$ cat config.mk
export PLATFORM = ihp-sg13g2
export DESIGN_NAME = fpu_req_scheduler
export DESIGN_NICKNAME = d
export VERILOG_FILES = /design/src/rtl/fpu_sched_pkg.sv /design/src/rtl/fpu_rr_arbiter.sv /design/src/rtl/fpu_req_scheduler.sv
export SDC_FILE = /design/constraint.sdc
export NUM_CORES = 1
export LEC_CHECK = 0
export ABC_AREA = 1
export BUFFER_PORTS_ARGS = -buffer_cell sg13g2_buf_2
export CAP_MARGIN = 20
export CORE_MARGIN = 30
export CORE_UTILIZATION = 40
export CTS_CLUSTER_SIZE = 5
export DETAILED_ROUTE_END_ITERATION = 10
export PLACE_DENSITY = 0.7
export SYNTH_ARGS = -nofsm -noshare
export SYNTH_HDL_FRONTEND = slang
export SYNTH_SLANG_ARGS = --single-unit
$ cat constraint.sdc
create_clock -name clock100KHz -period 2.2 [get_ports clock100KHz]
set_input_delay 0.44 -clock clock100KHz [delete_from_list [all_inputs] [get_ports clock100KHz]]
set_output_delay 0.44 -clock clock100KHz [all_outputs]
set_load 0.02 [all_outputs]
$ cat src/rtl/fpu_sched_pkg.sv
// ---------------------------------------------------------------------------
// fpu_sched_pkg : shared types and widths for the fpu request scheduler
// Rev 1.0
// ---------------------------------------------------------------------------
`default_nettype none

package fpu_sched_pkg;

  localparam int DATA_W   = 32;
  localparam int STATUS_W = 4;

  typedef enum logic [1:0] {
    IDLE    = 2'd0,
    WAIT    = 2'd1,
    RESPOND = 2'd2
  } sched_state_t;

endpackage

`default_nettype wire

$ cat src/rtl/fpu_rr_arbiter.sv
// ---------------------------------------------------------------------------
// fpu_rr_arbiter : combinational grant picker; FPU_SCHED_ROUND_ROBIN_EN selects
// round-robin from last_grant+1, otherwise lowest index wins.  Rev 1.0
// ---------------------------------------------------------------------------
`default_nettype none

module fpu_rr_arbiter #(
  parameter int N_REQ = 2,
  parameter int ID_W  = $clog2(N_REQ)
) (
  input  logic [N_REQ-1:0] req,
  input  logic [ID_W-1:0]  last_grant,
  output logic [N_REQ-1:0] grant,
  output logic [ID_W-1:0]  grant_id,
  output logic             grant_valid
);

`ifdef FPU_SCHED_ROUND_ROBIN_EN
  int idx;

  always_comb begin
    grant       = '0;
    grant_id    = '0;
    grant_valid = 1'b0;
    idx         = 0;
    // Offsets 1..N_REQ visit every requester once, ending at last_grant itself.
    for (int i = 1; i <= N_REQ; i++) begin
      idx = (int'(last_grant) + i) % N_REQ;
      if (!grant_valid && req[idx]) begin
        grant_valid = 1'b1;
        grant_id    = ID_W'(idx);
      end
    end
    if (grant_valid) grant[grant_id] = 1'b1;
  end
`else
  logic unused_last_grant;
  assign unused_last_grant = ^last_grant;

  always_comb begin
    grant       = '0;
    grant_id    = '0;
    grant_valid = 1'b0;
    for (int i = 0; i < N_REQ; i++) begin
      if (!grant_valid && req[i]) begin
        grant_valid = 1'b1;
        grant_id    = ID_W'(i);
      end
    end
    if (grant_valid) grant[grant_id] = 1'b1;
  end
`endif

endmodule

`default_nettype wire

$ cat src/rtl/fpu_req_scheduler.sv
// ---------------------------------------------------------------------------
// fpu_req_scheduler : shares one fpu between N_REQ requesters, one op at a time.
// Option macro: FPU_SCHED_ROUND_ROBIN_EN (round-robin arbitration).  Rev 1.0
// ---------------------------------------------------------------------------
`default_nettype none

module fpu_req_scheduler
  import fpu_sched_pkg::*;
#(
  parameter int N_REQ       = 2,
  parameter int FPU_LATENCY = 4,
  parameter int ID_W        = $clog2(N_REQ)
) (
  input  logic                    clock100KHz,
  input  logic                    reset,
  input  logic [N_REQ-1:0]        req_valid_in,
  output logic [N_REQ-1:0]        req_ready_out,
  input  logic [N_REQ*DATA_W-1:0] req_op_a_in,
  input  logic [N_REQ*DATA_W-1:0] req_op_b_in,
  output logic [N_REQ-1:0]        rsp_valid_out,
  input  logic [N_REQ-1:0]        rsp_ready_in,
  output logic [DATA_W-1:0]       rsp_data_out,
  output logic [STATUS_W-1:0]     rsp_status_out,
  output logic                    rsp_flags_out,
  output logic [DATA_W-1:0]       fpu_op_a_out,
  output logic [DATA_W-1:0]       fpu_op_b_out,
  input  logic [DATA_W-1:0]       fpu_data_in,
  input  logic [STATUS_W-1:0]     fpu_status_in,
  input  logic                    fpu_flags_in,
  output logic                    busy_out,
  output logic [ID_W-1:0]         grant_id_out
);

  localparam int               CNT_W      = (FPU_LATENCY > 1) ? $clog2(FPU_LATENCY) : 1;
  localparam logic [CNT_W-1:0] CNT_LOAD   = CNT_W'(FPU_LATENCY - 1);
  localparam logic [ID_W-1:0]  LAST_RESET = ID_W'(N_REQ - 1);

  sched_state_t     state, state_next;
  logic [CNT_W-1:0] cnt;
  logic [ID_W-1:0]  last_grant;
  logic [N_REQ-1:0] arb_grant;
  logic [ID_W-1:0]  arb_id;
  logic             arb_valid;
  logic             accept;

  fpu_rr_arbiter #(
    .N_REQ (N_REQ),
    .ID_W  (ID_W)
  ) u_arb (
    .req         (req_valid_in),
    .last_grant  (last_grant),
    .grant       (arb_grant),
    .grant_id    (arb_id),
    .grant_valid (arb_valid)
  );

  // Ready is withheld while reset is asserted so no handshake appears accepted.
  assign accept        = (state == IDLE) && reset && arb_valid;
  assign req_ready_out = accept ? arb_grant : '0;
  assign busy_out      = (state != IDLE);

  always_comb begin
    rsp_valid_out = '0;
    if (state == RESPOND) rsp_valid_out[grant_id_out] = 1'b1;
  end

  always_ff @(posedge clock100KHz) begin
    if (!reset) state <= IDLE;
    else        state <= state_next;
  end

  always_comb begin
    state_next = state;
    case (state)
      IDLE:    if (arb_valid)                  state_next = WAIT;
      WAIT:    if (cnt == '0)                  state_next = RESPOND;
      RESPOND: if (rsp_ready_in[grant_id_out]) state_next = IDLE;
      default:                                 state_next = IDLE;
    endcase
  end

  always_ff @(posedge clock100KHz) begin
    if (!reset) begin
      cnt            <= '0;
      last_grant     <= LAST_RESET;
      grant_id_out   <= '0;
      fpu_op_a_out   <= '0;
      fpu_op_b_out   <= '0;
      rsp_data_out   <= '0;
      rsp_status_out <= '0;
      rsp_flags_out  <= 1'b0;
    end else begin
      if (accept) begin
        fpu_op_a_out <= req_op_a_in[arb_id*DATA_W +: DATA_W];
        fpu_op_b_out <= req_op_b_in[arb_id*DATA_W +: DATA_W];
        grant_id_out <= arb_id;
        last_grant   <= arb_id;
        cnt          <= CNT_LOAD;
      end
      if (state == WAIT) begin
        if (cnt != '0) begin
          cnt <= cnt - 1'b1;
        end else begin
          rsp_data_out   <= fpu_data_in;
          rsp_status_out <= fpu_status_in;
          rsp_flags_out  <= fpu_flags_in;
        end
      end
    end
  end

endmodule

`default_nettype wire

# --- Word level (Yosys, flattened, before mapping) ---
# Index checks and enable logic that the tools add are counted.
op_classes:
  n_mux: 19
  n_lt_le_gt_ge: 4
  n_shift: 2
  reduce_logical: 12
  eq_ne: 5
  addsub: 1
  bitwise: 1
op_table:
  columns: ["op", "n"]
  rows:
  - ["$shiftx A64 B7 Y32", 2]
  - ["$mux W2", 9]
  - ["$mux W1", 7]
  - ["$pmux W2 S3", 1]
  - ["$logic_and A1 B1 Y1", 5]
  - ["$logic_not A2 Y1", 2]
  - ["$lt A1 B2 Y1 const B", 2]
  - ["$ne A2 B2 Y1 const B", 2]
  - ["$reduce_bool A2 Y1", 2]
  - ["$reduce_and A3 Y1", 1]
  - ["$demux W1 S1", 2]
  - ["$eq A2 B1 Y1 const B", 1]
  - ["$eq A2 B2 Y1 const B", 1]
  - ["$ge A1 B1 Y1 const B", 2]
  - ["$ne A2 B1 Y1 const B", 1]
  - ["$reduce_and A2 Y1", 1]
  - ["$sub A2 B1 Y2 const B", 1]
  - ["$logic_not A1 Y1", 1]
  - ["$not A1 Y1", 1]
totals:
  output_inout_bits: 107
  input_bits: 171
  wordCells: 52
  ff_bits: 106

# --- Depth between registers and ports, before layout ---
# Gate-level depths: netlist of run 1.
depth:
  word_depth: 10
  depth_mapped: 8
  mapped_depth_nobuf: 8

# --- By module ---
# Synthesis of run 1 repeated with hierarchy kept, for this count alone.
unflattened:
  hier_cells: 568
  hier_area_um2: 9077.4
modules_own_cells:
  columns: ["module", "n_inst", "cells_each", "seq_area_each_um2", "area_each_um2"]
  rows:
  - ["fpu_req_scheduler", 1, 562, 5241.8, 9023.0]
  - ["fpu_rr_arbiter", 1, 6, 0.0, 54.4]

# --- Worst setup path before layout of run 1 ---
# Ideal clock, no wire load.
synth_timing:
  path_kind: "input to output"
  from: "in req_valid_in[0]"
  to: "out req_ready_out[1]"
  path_buffers: 1
  t_arrival_ns: 0.820
  path_stages: 4
  t_required_ns: 1.760
  slack_ns: 0.940
  cell_sequence: "inv_1 -> nand2_2 -> buf_2 -> nor2_1"
synth_between:
  elab_chain_len: 10
  word_cells_on_any_way: 13
  classes_between: "2 x order compare; 7 x mux; 4 x reduce/logical"
synth_rtl:
  columns: ["element", "line_no", "rtl"]
  rows:
  - ["start, declared", "fpu_req_scheduler.sv:16", "input logic [N_REQ-1:0] req_valid_in,"]
  - ["$mux W1 (*)", "fpu_rr_arbiter.sv:45", "if (!grant_valid && req[i]) begin"]
  - ["$logic_not A1 Y1", "fpu_rr_arbiter.sv:45", null]
  - ["$logic_and A1 B1 Y1", "fpu_rr_arbiter.sv:45", null]
  - ["$mux W1", "fpu_rr_arbiter.sv:45", null]
  - ["$lt A1 B2 Y1 (not written as such) / $ge A1 B1 Y1 (equally long branches)", "fpu_rr_arbiter.sv:50", "if (grant_valid) grant[grant_id] = 1'b1;"]
  - ["$logic_and A1 B1 Y1 (not written as such)", "fpu_rr_arbiter.sv:50", null]
  - ["$mux W1 (not written as such)", "fpu_rr_arbiter.sv:50", null]
  - ["$demux W1 S1", "fpu_rr_arbiter.sv:50", null]
  - ["$mux W2", "fpu_rr_arbiter.sv:50", null]
  - ["$mux W2 (*)", "fpu_req_scheduler.sv:59", "assign req_ready_out = accept ? arb_grant : '0;"]
  - ["end, declared", "fpu_req_scheduler.sv:17", "output logic [N_REQ-1:0] req_ready_out,"]
# Every way passes the cells marked *; elsewhere a longest branch is shown, timed or not.

# --- Final worst setup path of run 1 ---
# Same ends and word-level chain as after synthesis.

==> flow_summary.ini, run 1 <==
[die]
initial_core_util_pct = 40.5
num_io_pins = 278
num_rows = 41
nWellTaps = 0
die_area_um2 = 46700
fp.coreArea_um2 = 24100
die_h_um = 216
die-width_um = 216

[hold_path]
hold_class = reg2reg
whs_path_depth = 2
holdCritStartpoint = rsp_data_out[9]
hold_end = rsp_data_out[9]

[layout]
final_area_um2 = 13500
final_cell_mix = buf_2, a21oi_1, dfrbpq_1, tiehi, o21ai_1
nets = 1163
layout_commonest_cell = buf_2
drive_above_1_share_pct = 33.8
areaGrowthSynthToFinish_pct = 38.8
multiInputGateArea_um2 = 3490
num-fill-cells = 1377
final_util_pct = 56.2
fin_cells = 996
antenna_cells = 0
regArea_um2 = 5190

[route]
final_antenna_net_count = 0
drtIter0Drc = 203
wl_per_cell_um = 27.5
drt-total-wl_mm = 27.4
drt-vias-per-instance = 4.98
drc_errors = 0
vias = 4963
dr.pass1.iters = 4

[sta]
fin_crit_ns = 1.55
finalSetupViolCount = 0
fin_setup_tns_ns = 0
setup_ws_ns = 0.646
hold_violations = 0
slew_viol_final = 0
hold_ws_ns = 0.283
fin_skew_ns = 0.00315
grt_setup_unrepaired = no
tightest_slew_ns = 0.219
drv_fanout = 1
maxSlewHeadroom_pct = 91.3
period_share_pct = 70.6
timing.fmax_mhz = 644

[placed_design]
place_inst = 973
routabilityCongestion = 0.611
io_buffers = 277
placed_cell_area_um2 = 12800
post-dp-hpwl_mm = 23.8
pre_cts_ws_ns = 0.551

[critical_path]
slowest_delay_ns = 0.19
reg2reg_from = state[0]
critPathBufInv = 3
reg2reg_to = rsp_flags_out
critPathMaxFanout = 8
critPathTopFamily = simple AND/OR/NAND/NOR gates
cp-end-kind = output pin
reg2regPathDepth = 8
r2r_slack_ns = 0.89
cp-start-kind = input pin
required_ns = 1.76
cp.arrival_ns = 1.11
slowest_stage = nand2_2
path_common_cell = buf_2
path_cells = buf_2, inv_1, nand2_2, nor2_1, buf_2
path_class = in2out

[cts]
cts_num_sinks = 106
cts_root_buffer = buf_8
cts_tree = built
clk_pin_slew_ns = 0.03
cts_resized = 0
clockBufferDepth = 2
cts_setup_buffers = 0
numCtsBuffers = 17
htree_levels = 4
clk_latency_ns = 0.30
ctsHoldBuffers = 0

[power]
clock_power_share_pct = 23.4
power.total_mw = 7.04
p_int_mw = 5.15
pwr-share-comb_pct = 26.0
switching_share_pct = 26.7
leakage_nw = 741
share_seq_of_total_power_pct = 50.6
ir_drop_mv = 7.87
switchingPower_mw = 1.88
powerDensity_nw_per_um2 = 520

[synthesis]
avgSynthCellArea_um2 = 17.3
synth.cell_area_um2 = 9750
synthTopCellsByArea = dfrbpq_1, a21oi_1, o21ai_1, nor2b_1, a21oi_2
syn-instance-count = 565
synth_warnings = 1
synth_cell_types = 20
synth-seq-cells = 106
synth.largest_area_cell = dfrbpq_1
yosysSeqAreaShare_pct = 53.2
synth_top_area_share_pct = 53.2

[outcome]
outcome = finished with violations
violations = fanout limit

[global_routing]
grt_usage_pct = 7.55
grt_pass1_wl_mm = 38.8
use_metal2_pct = 18.1
metal4_usage_pct = 0
metal3_usage_pct = 12.6
antenna_found_initial = 0
grt_most_used_layer = Metal2
grt_max_degree = 17
first_global_vias = 5217
grt_overflow_total = 0

[run]
maxCapViolCount = 0
## cells by family (layout without fill, tap and decap cells)
group	after synthesis	in the layout	synth area share [%]
buf+inv	94	420	10.9
simple gates	93	93	8.52
flops	106	106	53.2
compound gates	271	271	27.2
other cells	1	106	0.0744
## worst reg2reg max path: cells and delay by family, from the launching register on
family,cells,stage delay (ns)
flops,1,0.20
compound gates,2,0.16
buf+inv,4,0.55
simple gates,2,0.28
## layer usage
layer / vias to the layer above / wire length (µm)
Metal5: - / 0
Metal4: 0 / 100
Metal3: 29 / 12500
Metal2: 2180 / 14800
Metal1: 2754 / -
## area by class of cell
type / count / area share [%]
clock buffers: 17 / 5.54
clock inverters: 6 / 0.241
inverters: 45 / 1.82
multi-input cells: 364 / 25.8
flip-flops and latches: 106 / 38.4
tie cells: 106 / 5.68
repair buffers: 352 / 22.6
## cell usage after synthesis (all sizes together)
library cell	instances
nor2b	68
o21ai	103
nand2	8
tiehi	1
inv	45
nor3	1
dfrbpq	106
nand3	2
nor2	13
a21oi	168
nand3b	1
buf	49
## flip-flops by register name, indices dropped and copies added (netlist names)
register and cells:
cnt 2, fpu_op_a_out 32, fpu_op_b_out 32, grant_id_out 1, rsp_data_out 32, rsp_flags_out 1
rsp_status_out 4, state 2
## power groups by stage
| stage | sequential, mW | clock (mW) | combinational, mW |
|---|---|---|---|
| after floorplan | 3.85 | 0 | 0.981 |
| after global placement | 3.57 | 0 | 1.83 |
| after detailed placement | 3.59 | 0 | 1.85 |
| after CTS | 3.57 | 1.69 | 1.85 |
| after global routing | 3.60 | 1.75 | 2.01 |
| final | 3.56 | 1.65 | 1.83 |
## how the worst max path moves through the flow
stage	from	end	slack (ns)	depth (start not counted)
2_1_floorplan	req_valid_in[0]	req_ready_out[1]	0.94	4
3_3_place_gp	req_valid_in[0]	fpu_op_a_out[0]	0.54	8
3_5_place_dp	req_valid_in[0]	fpu_op_b_out[23]	0.55	9
4_1_cts	req_valid_in[0]	req_ready_out[1]	0.59	5
5_1_grt	req_valid_in[0]	req_ready_out[1]	0.54	5
6_report	req_valid_in[0]	req_ready_out[1]	0.65	5
Power figures use the tool's default switching activity.
==> inputs of run 2 (changes only) <==
- PLACE_DENSITY: 0.7 -> 0.72
- clock period: 2.2 -> 1.3 ns (I/O delays scaled with it)
==> run 2 against run 1 <==
The flow still finishes with violations (fanout limit); cell area is 2.7% higher; routed wire length shrank 1.0%; combinational power is 81% higher; clock-buffer cell count stayed put; register-to-register slack worse by 0.72 ns; critical path type is now reg2out; largest cell class unchanged; largest power group unchanged; highest routed layer unchanged.
==> flow_summary.ini, run 2 (synthesis results as in run 1) <==
[outcome]
outcome = finished with violations
violations = fanout limit

[route]
wl_per_cell_um = 26.7
drt-vias-per-instance = 4.94
drc_errors = 0
drtIter0Drc = 136
dr.pass1.iters = 4
final_antenna_net_count = 0
wl_metal3_mm = 13.4
wl_metal4_um = 212
vias = 5024
drt-total-wl_mm = 27.1
wl_metal2_mm = 13.6

[layout]
drive_above_1_share_pct = 36.1
layout_commonest_cell = buf_2
num-fill-cells = 1332
final_area_um2 = 13900
areaGrowthSynthToFinish_pct = 42.5
regArea_um2 = 5190
final_cell_mix = buf_2, a21oi_1, dfrbpq_1, tiehi, o21ai_1
largest_registers = fpu_op_a_out: 32 flops, fpu_op_b_out: 32 flops, rsp_data_out: 32 flops
nets = 1185
multiInputGateArea_um2 = 3490
fin_cells = 1018
antenna_cells = 0

[sta]
slew_viol_final = 0
hold_violations = 0
period_share_pct = 90.4
fin_skew_ns = 0.00323
finalSetupViolCount = 0
fin_setup_tns_ns = 0
fin_crit_ns = 1.18
drv_fanout = 1
maxSlewHeadroom_pct = 92.3
timing.fmax_mhz = 851
tightest_slew_ns = 0.194
grt_setup_unrepaired = no

[critical_path]
cp-start-kind = flop
cp.arrival_ns = 0.92
path_class = reg2out
required_ns = 1.04
cp-end-kind = output pin
r2r_slack_ns = 0.17
reg2regPathDepth = 7
critPathMaxFanout = 4

[die]
num_io_pins = 278
die_h_um = 216
fp.coreArea_um2 = 24100
num_rows = 41
die-width_um = 216
die_area_um2 = 46700
initial_core_util_pct = 40.5
nWellTaps = 0

[global_routing]
grt_overflow_total = 0
grt_max_degree = 17
grt_pass1_wl_mm = 38.8
first_global_vias = 5192
grt_usage_pct = 7.54
antenna_found_initial = 0

[placed_design]
post-dp-hpwl_mm = 23.7
io_buffers = 277
place_inst = 995
routabilityCongestion = 0.614
placed_cell_area_um2 = 13100

[power]
ir_drop_mv = 6.24
leakage_nw = 731
powerDensity_nw_per_um2 = 872

[run]
maxCapViolCount = 0

[hold_path]
whs_path_depth = 3
hold_class = in2reg

[cts]
cts_root_buffer = buf_8
cts_resized = 0
ctsHoldBuffers = 0
htree_levels = 4
clockBufferDepth = 2
cts_num_sinks = 106
cts_tree = built
cts_setup_buffers = 0
clk_latency_ns = 0.29
clk_pin_slew_ns = 0.03
numCtsBuffers = 17
## run 2: cell types whose count changed in the layout (fill, tap and decap cells not counted), sizes merged
cell | before | now
buf | 369 | 391
## run 2: final cells by class
type / count / share of cell area, %
clock buffer: 17 / 5.39
clock inverter: 6 / 0.235
inverter: 45 / 1.78
multi-input combinational: 364 / 25.1
sequential: 106 / 37.4
tie: 106 / 5.54
timing repair buffer: 374 / 24.6
## run 2: report_power, final
part	switching [mW]	total, mW	internal, mW
Sequential	0.303	6.02	5.72
Clock	0.925	2.78	1.85
Combinational	1.99	3.31	1.32
## run 2: metal layers
metal / GRT usage (%) / vias to the layer above / share of wire (%)
Metal1: - / 2789 / -
Metal2: 16.9 / 2181 / 50
Metal3: 13.5 / 54 / 49
Metal4: 0 / 0 / 0.78
Metal5: 0 / - / 0
## run 2: metrics by stage
step | hold slack [ns] | total power, mW | worst slack (ns) | util (%)
2_1_floorplan | 0.293 | 8.18 | 0.336 | -
3_3_place_gp | 0.274 | 9.34 | 0.138 | 54.4
3_5_place_dp | 0.279 | 9.40 | 0.112 | 54.4
4_1_cts | 0.131 | 12.2 | 0.0236 | 57.6
5_1_grt | 0.152 | 12.7 | 0.0467 | 57.6
6_report | 0.173 | 12.1 | 0.124 | 57.6
## run 2: critical path, cell delays in order, from the launching register on
cell	delay [ns]
dfrbpq_1	0.20
nor2_2	0.10
nand2_2	0.09
nor2_2	0.09
buf_2	0.14
## run 2: worst paths after layout
| path | from | to |
|---|---|---|
| worst max-delay path | state[1] | req_ready_out[1] |
| worst min-delay path | fpu_data_in[12] | rsp_data_out[12] |
| worst max register to register | state[1] | fpu_op_b_out[13] |
| worst min register to register | rsp_data_out[14] | rsp_data_out[14] |
